### config.mk
export PLATFORM = ihp-sg13g2
export DESIGN_NAME = adder_arbiter
export DESIGN_NICKNAME = d
export VERILOG_FILES = /design/src/rtl/adder_arbiter_pkg.sv /design/src/rtl/adder_arbiter_add16.sv /design/src/rtl/adder_arbiter.sv
export SDC_FILE = /design/constraint.sdc
export NUM_CORES = 1
export LEC_CHECK = 0
export BUFFER_PORTS_ARGS = -buffer_cell sg13g2_buf_2
export CORE_UTILIZATION = 40
export CTS_CLUSTER_DIAMETER = 150
export DETAILED_ROUTE_END_ITERATION = 7
export PLACE_DENSITY = 0.62
export SYNTH_ARGS = -nofsm -noshare
export SYNTH_HDL_FRONTEND = slang
export SYNTH_SLANG_ARGS = --single-unit
### constraint.sdc
create_clock -name CLK -period 1.5 [get_ports CLK]
set_input_delay 0.075 -clock CLK [delete_from_list [all_inputs] [get_ports CLK]]
set_output_delay 0.075 -clock CLK [all_outputs]
set_load 0.02 [all_outputs]
### src/rtl/adder_arbiter_pkg.sv
// Shared definitions for the two-requester arbitrated adder: state encoding,
// default widths and the round-robin winner selection.
package adder_arbiter_pkg;

  localparam int DEF_WIDTH = 16;
  localparam int DEF_CNT_W = 8;

  typedef enum logic [1:0] {
    IDLE = 2'b00,
    EXEC = 2'b01,
    DONE = 2'b10
  } state_e;

  // A lone requester always wins; on a tie the one that did not win last time goes.
  function automatic logic pick_winner(input logic req0, input logic req1, input logic last);
    if (req0 && req1) begin
      return ~last;
    end
    return req1;
  endfunction

endpackage

### src/rtl/adder_arbiter_add16.sv
// WIDTH-bit ripple-carry adder with carry-out; purely combinational.
module add16 #(
  parameter int WIDTH = 16
) (
  input  logic [WIDTH-1:0] a_i,
  input  logic [WIDTH-1:0] b_i,
  output logic [WIDTH-1:0] sum_o,
  output logic             carry_o
);

  logic c;

  always_comb begin
    c     = 1'b0;
    sum_o = '0;
    for (int i = 0; i < WIDTH; i++) begin
      sum_o[i] = a_i[i] ^ b_i[i] ^ c;
      c        = (a_i[i] & b_i[i]) | (c & (a_i[i] ^ b_i[i]));
    end
    carry_o = c;
  end

endmodule

### src/rtl/adder_arbiter.sv
// Round-robin arbiter between two requesters sharing one adder; each granted
// operation runs IDLE -> EXEC -> DONE and presents its sum for one cycle.
module adder_arbiter
  import adder_arbiter_pkg::*;
#(
  parameter int WIDTH = DEF_WIDTH,
  parameter int CNT_W = DEF_CNT_W
) (
  input  logic             CLK,
  input  logic             RST,
  input  logic             REQ0,
  input  logic [WIDTH-1:0] A0,
  input  logic [WIDTH-1:0] B0,
  input  logic             REQ1,
  input  logic [WIDTH-1:0] A1,
  input  logic [WIDTH-1:0] B1,
  output logic             GNT0,
  output logic             GNT1,
  output logic [WIDTH-1:0] OUTPUT_DATA,
  output logic             CARRY,
  output logic             VALID,
  output logic             RES_ID,
  output logic             BUSY,
  output logic [CNT_W-1:0] OP_COUNT
);

  state_e             state_q, state_d;
  logic               win_q, win_d;
  logic               last_q, last_d;
  logic [WIDTH-1:0]   a_q, a_d;
  logic [WIDTH-1:0]   b_q, b_d;
  logic [WIDTH-1:0]   sum_q, sum_d;
  logic               carry_q, carry_d;
  logic               res_id_q, res_id_d;
  logic [CNT_W-1:0]   cnt_q, cnt_d;

  logic [WIDTH-1:0]   add_sum;
  logic               add_carry;

  add16 #(
    .WIDTH(WIDTH)
  ) u_add (
    .a_i    (a_q),
    .b_i    (b_q),
    .sum_o  (add_sum),
    .carry_o(add_carry)
  );

  always_comb begin
    state_d  = state_q;
    win_d    = win_q;
    last_d   = last_q;
    a_d      = a_q;
    b_d      = b_q;
    sum_d    = sum_q;
    carry_d  = carry_q;
    res_id_d = res_id_q;
    cnt_d    = cnt_q;

    case (state_q)
      IDLE: begin
        if (REQ0 || REQ1) begin
          win_d   = pick_winner(REQ0, REQ1, last_q);
          a_d     = win_d ? A1 : A0;
          b_d     = win_d ? B1 : B0;
          state_d = EXEC;
        end
      end
      EXEC: begin
        sum_d    = add_sum;
        carry_d  = add_carry;
        res_id_d = win_q;
        state_d  = DONE;
      end
      DONE: begin
        // Fairness pointer only moves once the result has actually been delivered.
        last_d  = win_q;
        cnt_d   = cnt_q + CNT_W'(1);
        state_d = IDLE;
      end
      default: begin
        state_d = IDLE;
      end
    endcase
  end

  always_ff @(posedge CLK) begin
    if (!RST) begin
      state_q  <= IDLE;
      win_q    <= 1'b0;
      last_q   <= 1'b1;
      a_q      <= '0;
      b_q      <= '0;
      sum_q    <= '0;
      carry_q  <= 1'b0;
      res_id_q <= 1'b0;
      cnt_q    <= '0;
    end else begin
      state_q  <= state_d;
      win_q    <= win_d;
      last_q   <= last_d;
      a_q      <= a_d;
      b_q      <= b_d;
      sum_q    <= sum_d;
      carry_q  <= carry_d;
      res_id_q <= res_id_d;
      cnt_q    <= cnt_d;
    end
  end

  // The grant pulse is the EXEC cycle, so only one requester can ever see it.
  assign GNT0        = (state_q == EXEC) && !win_q;
  assign GNT1        = (state_q == EXEC) && win_q;
  assign VALID       = (state_q == DONE);
  assign BUSY        = (state_q != IDLE);
  assign OUTPUT_DATA = sum_q;
  assign CARRY       = carry_q;
  assign RES_ID      = res_id_q;
  assign OP_COUNT    = cnt_q;

endmodule
==> out/qor.csv, run 1 <==
stage,metric,value,unit
timing,fmax,0.6753,GHz
cts,CTS Buf Count,17,
cts,Root Driver,buf_4,
timing,Final period util,98.73,%
cts,CTS tree,built,
synthesis,#FFs+latches synth,62,
worst_setup_path,"Buf+Inv Stages, Crit Path",1,
worst_setup_path,critical path arrival,1690,ps
worst_hold_path,HP Class,input pin to register,
route,DRC errors left,0,
route,Routed wire per std cell,21.07,um
layout,area of the multi-input gates,3382,um^2
timing,max-fanout violation count,1,
synthesis,"top cells by count, synth","nor2_1, dfrbpq_1, nand2_1, nor3_1, mux2_1",
timing,final setup fails,0,
timing,Setup Skew,5.411,ps
floorplanning,die height,166.0,um
route,Post-Route WL,13470,um
timing,"Slew Viols, Final",0,
placement,Post-DP Area,8132,um^2
power,maximum VDD drop,10.29,mV
timing,Final Hold Viols,0,
floorplanning,IO Pins,98,
timing,Worst slew margin,89.83,%
worst_setup_path,CP peak stage delay,260,ps
flow_run,max-cap viol count,0,
synthesis,leading post-synthesis cells by cell area,"dfrbpq_1, nor2_1, mux2_1",
global_routing,initial antenna violation count,0,
layout,FILL cells,1024,
worst_setup_path,cell family with most CP delay,simple AND/OR/NAND/NOR gates,
cts,clock latency on the worst-skew pair,330,ps
worst_setup_path,CP required,1710,ps
global_routing,grt total ovfl,0,
timing,post-layout min period,1481,ps
layout,Area Overhead vs Synth,26.10,%
timing,RSZ-0062 raised after global routing,true,
route,DR vias,3356,
global_routing,gr usage total,6.657,%
worst_setup_path,Setup CP Type,register to register,
worst_setup_path,RR Startpoint,a_q[6],
route,1st-pass router iterations,4,
power,Leak Pwr,541.3,nW
synthesis,top-count cell post-synth,nor2_1,
synthesis,Post-Syn Area,6868,um^2
layout,Nets,707,
worst_setup_path,CP dominant cell by count,nand4_1,
worst_setup_path,Crit. End Element,register,
worst_setup_path,CP max stage cell,dfrbpq_1,
layout,storage element area,3048,um^2
global_routing,first-pass GRT wire length,21120,um
synthesis,sequential fraction of the synthesis area,44.23,%
floorplanning,die area,27570,um^2
cts,Worst-path clk slew,30,ps
placement,Routability Congestion,0.5481,
cts,H-Tree Depth,4,
worst_setup_path,CP Launch Point,a_q[6],
run_status,status,"finished, violations left",
layout,# diodes,0,
route,Post-DRT Antenna Nets,0,
worst_setup_path,Critical Path Start Type,register,
floorplanning,Initial Util,40.93,%
synthesis,Syn Area/Cell,15.43,um^2
placement,Port Buffers,97,
synthesis,top_reg_cell synth,dfrbpq_1,
route,Via density,5.252,
run_status,failing checks,fanout limit,
route,DRT iter0 DRCs,129,
cts,clock sink count,62,
layout,fin area,8660,um^2
floorplanning,tap cells,0,
timing,worst-margin pin slew,254.9,ps
worst_hold_path,hold_sp,B0[15],
synthesis,Synth cell types,31,
global_routing,largest net degree at the start of global routing,17,
synthesis,YS warnings,1,
floorplanning,Site Rows,34,
timing,TNS Setup,0,ps
worst_setup_path,CP Max Fanout,7,
power,P per Cell Area,517.3,nW/um^2
synthesis,Synth top area share,44.23,%
cts,clock tree buffer depth,2,
synthesis,most area-hungry cell type in the Yosys netlist,dfrbpq_1,
floorplanning,Die X,166.0,um
global_routing,vias in the first global route,3576,
worst_setup_path,CP cell instances,nor2_1 > a21oi_1 > nand3_1 > o21ai_1 > buf_2 > nand4_1 > and4_1 > or4_1 > nand4_1,
synthesis,Cells after Synth,445,
layout,layout cell share with drive strength beyond 1,21.44,%
placement,dpl hpwl,10780,um
floorplanning,Core Box Area,16780,um^2
## layout by cell type (no fill, tap or decap), drive strengths merged, types with 13 or more instances in the layout
cell / n
a21oi: 20
tiehi: 62
inv: 16
xor2: 15
dfrbpq: 62
nand2: 41
o21ai: 13
xnor2: 22
nor3: 40
mux2: 32
buf: 165
nor2: 96
## metrics by stage
step / setup slack [ps] / instances / utilization (%) / power [mW] / hold slack, ps
2_1_floorplan: 73.31 / 506 / - / 3.013 / 236.4
3_3_place_gp: 43.54 / 608 / 48.46 / 3.193 / 284.6
3_5_place_dp: 7.816 / 608 / 48.46 / 3.209 / 287.5
4_1_cts: 3.632 / 629 / 51.02 / 4.490 / 24.96
5_1_grt: -101.0 / 639 / 51.61 / 4.695 / 13.28
6_report: 19.07 / 639 / 51.61 / 4.480 / 33.40
## where the power goes
group,switching (mW),internal (mW),total (mW)
logic,0.374,0.330,0.704
clock network,0.458,0.805,1.26
registers,0.0942,2.42,2.51
total,0.926,3.55,4.48
## per-layer routing
layer / track usage (%) / up-vias / routed length [um]
Metal1: - / 1855 / -
Metal2: 15.48 / 1458 / 6841
Metal3: 11.55 / 41 / 6444
Metal4: 0 / 2 / 171
Metal5: 0 / - / 9
## flip-flops by register name (all words and copies together), names as in the netlist
register,count
RES_ID,1
OUTPUT_DATA,16
CARRY,1
state_q,2
win_q,1
b_q,16
OP_COUNT,8
last_q,1
a_q,16
## cell type report
class,instances,share of cell area [%]
clock buffer,17,4.525
clock inverter,2,0.1257
inverter,14,0.8799
multi-input combinational,333,39.05
sequential,62,35.20
tie,62,5.196
timing repair buffer,149,15.02
## kinds of logic (layout without fill, tap and decap cells)
kind of cell / after synthesis / count (layout) / synth area share, %
DFF: 62 / 62 / 44.23
xor gates and xnor gates: 37 / 37 / 7.821
buffers and inverters: 49 / 182 / 6.552
muxes: 32 / 32 / 8.455
AOI/OAI and AO/OA: 46 / 46 / 6.761
other: 1 / 62 / 0.1057
and+or+nand+nor: 218 / 218 / 26.08
## worst register-to-register path: stages, from the launching register on
cell	delay (ps)
dfrbpq_1	260
nor2_1	60
a21oi_1	140
nand3_1	170
o21ai_1	130
buf_2	120
nand4_1	100
and4_1	140
or4_1	190
nand4_1	40
## worst paths after layout
check	end	cells after the start	slack [ps]
setup / recovery	OUTPUT_DATA[15]	9	20
setup reg to reg	OUTPUT_DATA[15]	9	20
hold reg to reg	OUTPUT_DATA[10]	2	290
hold / removal	b_q[15]	4	30
## timing repair
item	4_1_cts	5_1_grt
setup buffers	1	10
endpoints found under the setup margin	3	9
gates cloned	0	0
pin swaps	1	20
hold buffers	1	0
gates resized for setup	0	9
endpoints found under the hold margin	3	0
Power figures use the tool's default switching activity.
==> inputs of run 2 (changes only) <==
--- a/config.mk
+++ b/config.mk
@@ -5,11 +5,12 @@
 export SDC_FILE = /design/constraint.sdc
 export NUM_CORES = 1
 export LEC_CHECK = 0
+export ABC_AREA = 1
 export BUFFER_PORTS_ARGS = -buffer_cell sg13g2_buf_2
-export CORE_UTILIZATION = 40
+export CORE_UTILIZATION = 48
 export CTS_CLUSTER_DIAMETER = 150
 export DETAILED_ROUTE_END_ITERATION = 7
-export PLACE_DENSITY = 0.62
+export PLACE_DENSITY = 0.75
 export SYNTH_ARGS = -nofsm -noshare
 export SYNTH_HDL_FRONTEND = slang
 export SYNTH_SLANG_ARGS = --single-unit
==> run 2 against run 1 <==
The run ends with fanout limit, setup timing unresolved. First-iteration DRC count rose to 2.7 times the previous value. Synthesized cell count down 15%. Clock power up 12%. Non-clock buffer count up 112. Fmax down 22%. Highest routed layer unchanged.
==> out/qor.csv, run 2 <==
stage,metric,value,unit
route,DRT iter0 DRCs,350,
power,Leak Pwr,221.9,nW
placement,setup slack after placement,-329.0,ps
timing,fmax,0.5271,GHz
layout,FILL cells,474,
layout,# diodes,0,
floorplanning,Die X,146.0,um
cts,CTS tree,built,
global_routing,gr usage total,10.67,%
synthesis,top_reg_cell synth,dfrbpq_1,
floorplanning,Core Box Area,11680,um^2
placement,dpl hpwl,10400,um
timing,post-layout min period,1897,ps
worst_hold_path,hold_sp,B1[10],
synthesis,leading post-synthesis cells by cell area,"dfrbpq_1, a21oi_1, o21ai_1",
timing,"Slew Viols, Final",0,
route,wire length on Metal2,8992,um
synthesis,Synth top area share,51.40,%
run_status,status,"finished, violations left",
worst_setup_path,Critical Path Start Type,register,
cts,clock sink count,62,
floorplanning,tap cells,0,
power,Tot Pwr,4.760,mW
worst_hold_path,HP Class,input pin to register,
placement,dpl cells,577,
worst_setup_path,CP required,1710,ps
layout,"most common cell after layout, fill and taps aside",buf_2,
timing,Final Worst Setup Slack,-397.2,ps
placement,Port Buffers,97,
synthesis,sequential fraction of the synthesis area,51.40,%
global_routing,grt total ovfl,0,
worst_setup_path,Setup CP Type,register to register,
worst_setup_path,CP max stage cell,dfrbpq_2,
cts,Root Driver,buf_4,
route,Via density,5.283,
global_routing,first-pass GRT wire length,25440,um
worst_setup_path,flop2flop setup slack,-400,ps
timing,final setup fails,10,
layout,post-layout util,80.62,%
route,Post-DRT Antenna Nets,0,
global_routing,largest net degree at the start of global routing,17,
worst_setup_path,R2R cell count,31,
timing,Setup Skew,5.864,ps
synthesis,Cells after Synth,380,
timing,RSZ-0062 raised after global routing,true,
worst_hold_path,hold depth,3,
layout,layout cell share with drive strength beyond 1,23.77,%
route,Metal4 wire len,880,um
worst_setup_path,CP Max Fanout,2,
timing,worst-margin pin slew,214.7,ps
global_routing,vias in the first global route,3845,
power,P per Cell Area,505.3,nW/um^2
worst_setup_path,CP dominant cell by count,nand2_2,
route,WL Metal3,5933,um
route,1st-pass router iterations,4,
floorplanning,IO Pins,98,
route,Routed wire per std cell,22.27,um
floorplanning,die area,21300,um^2
route,DRC errors left,0,
worst_setup_path,worst r2r dst,OUTPUT_DATA[15],
cts,clock latency on the worst-skew pair,340,ps
worst_setup_path,CP Launch Point,a_q[0],
layout,Area Overhead vs Synth,59.41,%
synthesis,#FFs+latches synth,62,
timing,Final Hold Viols,0,
timing,Final period util,126.5,%
floorplanning,Site Rows,28,
power,maximum VDD drop,5.801,mV
route,DR vias,3756,
synthesis,YS warnings,1,
cts,H-Tree Depth,4,
route,Post-Route WL,15840,um
timing,Worst slew margin,91.44,%
flow_run,max-cap viol count,0,
worst_hold_path,"Endpoint, Worst Hold",b_q[10],
layout,Nets,766,
worst_setup_path,critical path arrival,2110,ps
cts,clock tree buffer depth,2,
worst_setup_path,Crit. End Element,register,
synthesis,top-count cell post-synth,a21oi_1,
run_status,failing checks,"fanout limit, setup timing",
worst_setup_path,CP peak stage delay,190,ps
floorplanning,Initial Util,50.57,%
cts,CTS Buf Count,17,
timing,max-fanout violation count,1,
synthesis,Synth cell types,17,
global_routing,initial antenna violation count,0,
synthesis,"top cells by count, synth","a21oi_1, dfrbpq_1, nand2_1, o21ai_1, nand2_2",
synthesis,most area-hungry cell type in the Yosys netlist,dfrbpq_1,
worst_setup_path,RR Startpoint,a_q[0],
cts,Worst-path clk slew,30,ps
synthesis,Syn Area/Cell,15.55,um^2
layout,fin cells,711,
placement,Routability Congestion,0.5279,
synthesis,Post-Syn Area,5910,um^2
floorplanning,die height,146.0,um
layout,most frequent cells in the layout,"buf_2, buf_1, a21oi_1",
[run 2: logic make-up after synthesis]
kind of cell           after synthesis  share of synthesized area [%]
buffers and inverters               38                          4.206
AND/OR/NAND/NOR                    112                          15.87
AO/OA/AOI/OAI                      138                          21.28
other                                1                         0.1228
XOR/XNOR                            29                          7.123
flip-flops                          62                          51.40
[run 2: final cells by class]
class | count | area (um^2) | area share (%)
inverters | 15 | 85.28 | 0.9052
flip-flops and latches | 62 | 3045 | 32.32
tie cells | 62 | 450.0 | 4.777
clock inverters | 2 | 10.89 | 0.1156
repair buffers | 261 | 2718 | 28.85
multi-input cells | 279 | 2625 | 27.87
clock buffers | 30 | 486.3 | 5.162
[run 2: per-stage QoR]
stage / setup TNS (ps) / hold slack, ps / area [um^2]
3_3_place_gp: -862.8 / 247.5 / 7537
3_5_place_dp: -1303 / 251.9 / 7537
4_1_cts: -2673 / 8.661 / 9464
5_1_grt: -3967 / 19.56 / 9420
2_1_floorplan: -825.8 / 180.9 / 6358
6_report: -2345 / 14.12 / 9420
[run 2: worst max-delay path by stage]
stage,depth (start not counted),to
after floorplan,31,OUTPUT_DATA[15]
after global placement,30,OUTPUT_DATA[15]
after detailed placement,31,OUTPUT_DATA[15]
after CTS,31,OUTPUT_DATA[15]
after global routing,24,OUTPUT_DATA[7]
final,31,OUTPUT_DATA[15]
[run 2: report_power, final]
part	total, mW	switching [mW]	internal, mW
sequential	2.50	0.0761	2.43
clock	1.41	0.501	0.904
combinational	0.851	0.425	0.426
total	4.76	1.00	3.76
[run 2: layer usage]
| layer | share of wire (%) | up-vias | global-route usage [%] |
|---|---|---|---|
| Metal1 | - | 1912 | - |
| Metal2 | 57 | 1694 | 29.70 |
| Metal3 | 37 | 147 | 14.10 |
| Metal4 | 5.6 | 3 | 0.9957 |
| Metal5 | 0.18 | - | 0 |
[run 2: critical path, delay by kind of cell (launching register included)]
| kind | cells | cell delay [ps] |
|---|---|---|
| DFF | 1 | 190 |
| AOI/OAI and AO/OA | 2 | 160 |
| and+or+nand+nor | 29 | 1440 |
[run 2: timing repair]
action                                  4_1_cts  5_1_grt
endpoints found under the setup margin        6       22
pin swaps                                     4        7
setup buffers                                54        9
hold endpoints to repair                     35        0
hold buffers                                 64        0
gates resized for setup                       0       18
==> inputs of run 3 (changes only) <==
--- a/config.mk
+++ b/config.mk
@@ -7,6 +7,7 @@
 export LEC_CHECK = 0
 export ABC_AREA = 1
 export BUFFER_PORTS_ARGS = -buffer_cell sg13g2_buf_2
+export CORE_ASPECT_RATIO = 0.8
 export CORE_UTILIZATION = 48
 export CTS_CLUSTER_DIAMETER = 150
 export DETAILED_ROUTE_END_ITERATION = 7
==> run 3 against run 2 <==
Final cell count fell by 2.0%. Critical endpoint unchanged. The flow still finishes with violations (fanout limit, setup timing). Critical path type unchanged. Non-clock buffer count down 14. Clock skew about the same. Largest power group unchanged.
==> out/qor.csv, run 3 (synthesis results as in run 2) <==
stage,metric,value,unit
run_status,status,"finished, violations left",
run_status,failing checks,"fanout limit, setup timing",
worst_setup_path,Setup CP Type,register to register,
timing,max-fanout violation count,1,
cts,clock latency on the worst-skew pair,330,ps
placement,Post-DP Area,7533,um^2
route,DRC errors left,0,
layout,post-layout util,79.63,%
route,Post-DRT Antenna Nets,0,
timing,RSZ-0062 raised after global routing,true,
floorplanning,IO Pins,98,
worst_hold_path,hold_sp,A1[12],
layout,FILL cells,452,
route,Via density,5.245,
layout,"most common cell after layout, fill and taps aside",buf_2,
route,Routed wire per std cell,22.81,um
floorplanning,tap cells,0,
placement,setup slack after placement,-383.0,ps
worst_hold_path,HP Class,input pin to register,
floorplanning,die height,134.2,um
cts,CTS tree,built,
timing,Worst slew margin,91.40,%
global_routing,largest net degree at the start of global routing,17,
timing,final setup fails,8,
power,maximum VDD drop,17.75,mV
placement,Port Buffers,97,
floorplanning,Die X,159.1,um
worst_setup_path,CP peak stage delay,190,ps
layout,fin cells,697,
worst_setup_path,RR Startpoint,b_q[0],
worst_setup_path,critical path arrival,2110,ps
worst_setup_path,CP max stage cell,dfrbpq_2,
placement,Routability Congestion,0.5204,
timing,post-layout min period,1902,ps
cts,H-Tree Depth,4,
placement,dpl hpwl,10960,um
timing,Setup Skew,6.227,ps
global_routing,vias in the first global route,3667,
worst_hold_path,"Endpoint, Worst Hold",a_q[12],
floorplanning,Initial Util,50.69,%
route,1st-pass router iterations,4,
timing,Final Hold Viols,0,
power,Clock power frac,29.8,%
timing,Final Worst Setup Slack,-401.9,ps
layout,area of the multi-input gates,2624,um^2
layout,Area Overhead vs Synth,57.08,%
timing,Final period util,126.8,%
worst_setup_path,worst r2r dst,OUTPUT_DATA[15],
layout,layout cell share with drive strength beyond 1,24.39,%
worst_setup_path,R2R cell count,31,
layout,most frequent cells in the layout,"buf_2, a21oi_1, buf_1",
route,Post-Route WL,15900,um
floorplanning,Core Box Area,11660,um^2
global_routing,gr usage total,10.25,%
timing,"Slew Viols, Final",0,
route,DRT iter0 DRCs,270,
power,register share of total power,52.9,%
global_routing,grt total ovfl,0,
power,P per Cell Area,510.4,nW/um^2
global_routing,first-pass GRT wire length,24290,um
layout,storage element area,3046,um^2
cts,clock tree buffer depth,2,
floorplanning,die area,21350,um^2
worst_setup_path,CP dominant cell by count,nand2_2,
placement,dpl cells,578,
power,internal power,3.728,mW
power,Sw Share,21.30,%
power,Tot Pwr,4.737,mW
timing,fmax,0.5258,GHz
worst_setup_path,CP required,1710,ps
worst_setup_path,Critical Path Start Type,register,
cts,Worst-path clk slew,30,ps
cts,Root Driver,buf_4,
worst_setup_path,Crit. End Element,register,
worst_setup_path,flop2flop setup slack,-400,ps
timing,worst-margin pin slew,215.6,ps
flow_run,max-cap viol count,0,
cts,clock sink count,62,
global_routing,initial antenna violation count,0,
power,Switch Pwr,1.009,mW
cts,CTS Buf Count,17,
layout,fin area,9282,um^2
worst_setup_path,CP Launch Point,b_q[0],
floorplanning,Site Rows,25,
power,share of total power in combinational logic,17.3,%
power,Leak Pwr,233.1,nW
layout,# diodes,0,
worst_setup_path,CP Max Fanout,2,
layout,Nets,752,
route,DR vias,3656,
worst_hold_path,hold depth,3,
-- run 3: how the worst max path moves through the flow --
stage	end
finish	OUTPUT_DATA[15]
global route	OUTPUT_DATA[15]
CTS	OUTPUT_DATA[15]
detailed placement	OUTPUT_DATA[15]
global placement	OUTPUT_DATA[15]
floorplan	OUTPUT_DATA[15]
-- run 3: power groups by stage --
stage	clock network (mW)	logic (mW)	registers [mW]
after global routing	1.51	0.899	2.52
after detailed placement	0	0.642	2.52
final	1.41	0.821	2.51
after CTS	1.43	0.790	2.50
after floorplan	0	0.362	2.53
after global placement	0	0.624	2.52
-- run 3: worst max-delay path: cells and delay by family (launching register included) --
kind,cells,cell delay (ps)
flip-flops,1,190
AND/OR/NAND/NOR,29,1410
AO/OA/AOI/OAI,2,200
-- run 3: final cells by class --
type	instances	share of cell area, %
flip-flops and latches	62	32.82
multi-input cells	279	28.26
repair buffers	247	27.76
clock buffers	30	5.238
tie cells	62	4.848
inverters	15	0.9578
clock inverters	2	0.1173
-- run 3: what timing repair did --
item | CTS | global route
setup endpoints to repair | 7 | 16
resized for setup | 0 | 20
hold buffers | 64 | 0
pin swaps | 3 | 3
hold endpoints to repair | 33 | 0
setup buffers | 29 | 5
-- run 3: metrics by stage --
stage	setup TNS (ps)	hold WS [ps]
after global placement	-1140	247.4
final	-2143	51.55
after global routing	-3127	44.41
after detailed placement	-1497	250.1
after floorplan	-825.8	180.9
after CTS	-2206	37.06
-- run 3: per-layer routing --
metal | up-vias | routed length [um] | GRT usage [%]
Metal3 | 109 | 6578 | 14.90
Metal4 | 2 | 705 | 0.4151
Metal1 | 1888 | - | -
Metal5 | - | 8 | 0
Metal2 | 1657 | 8608 | 27.53
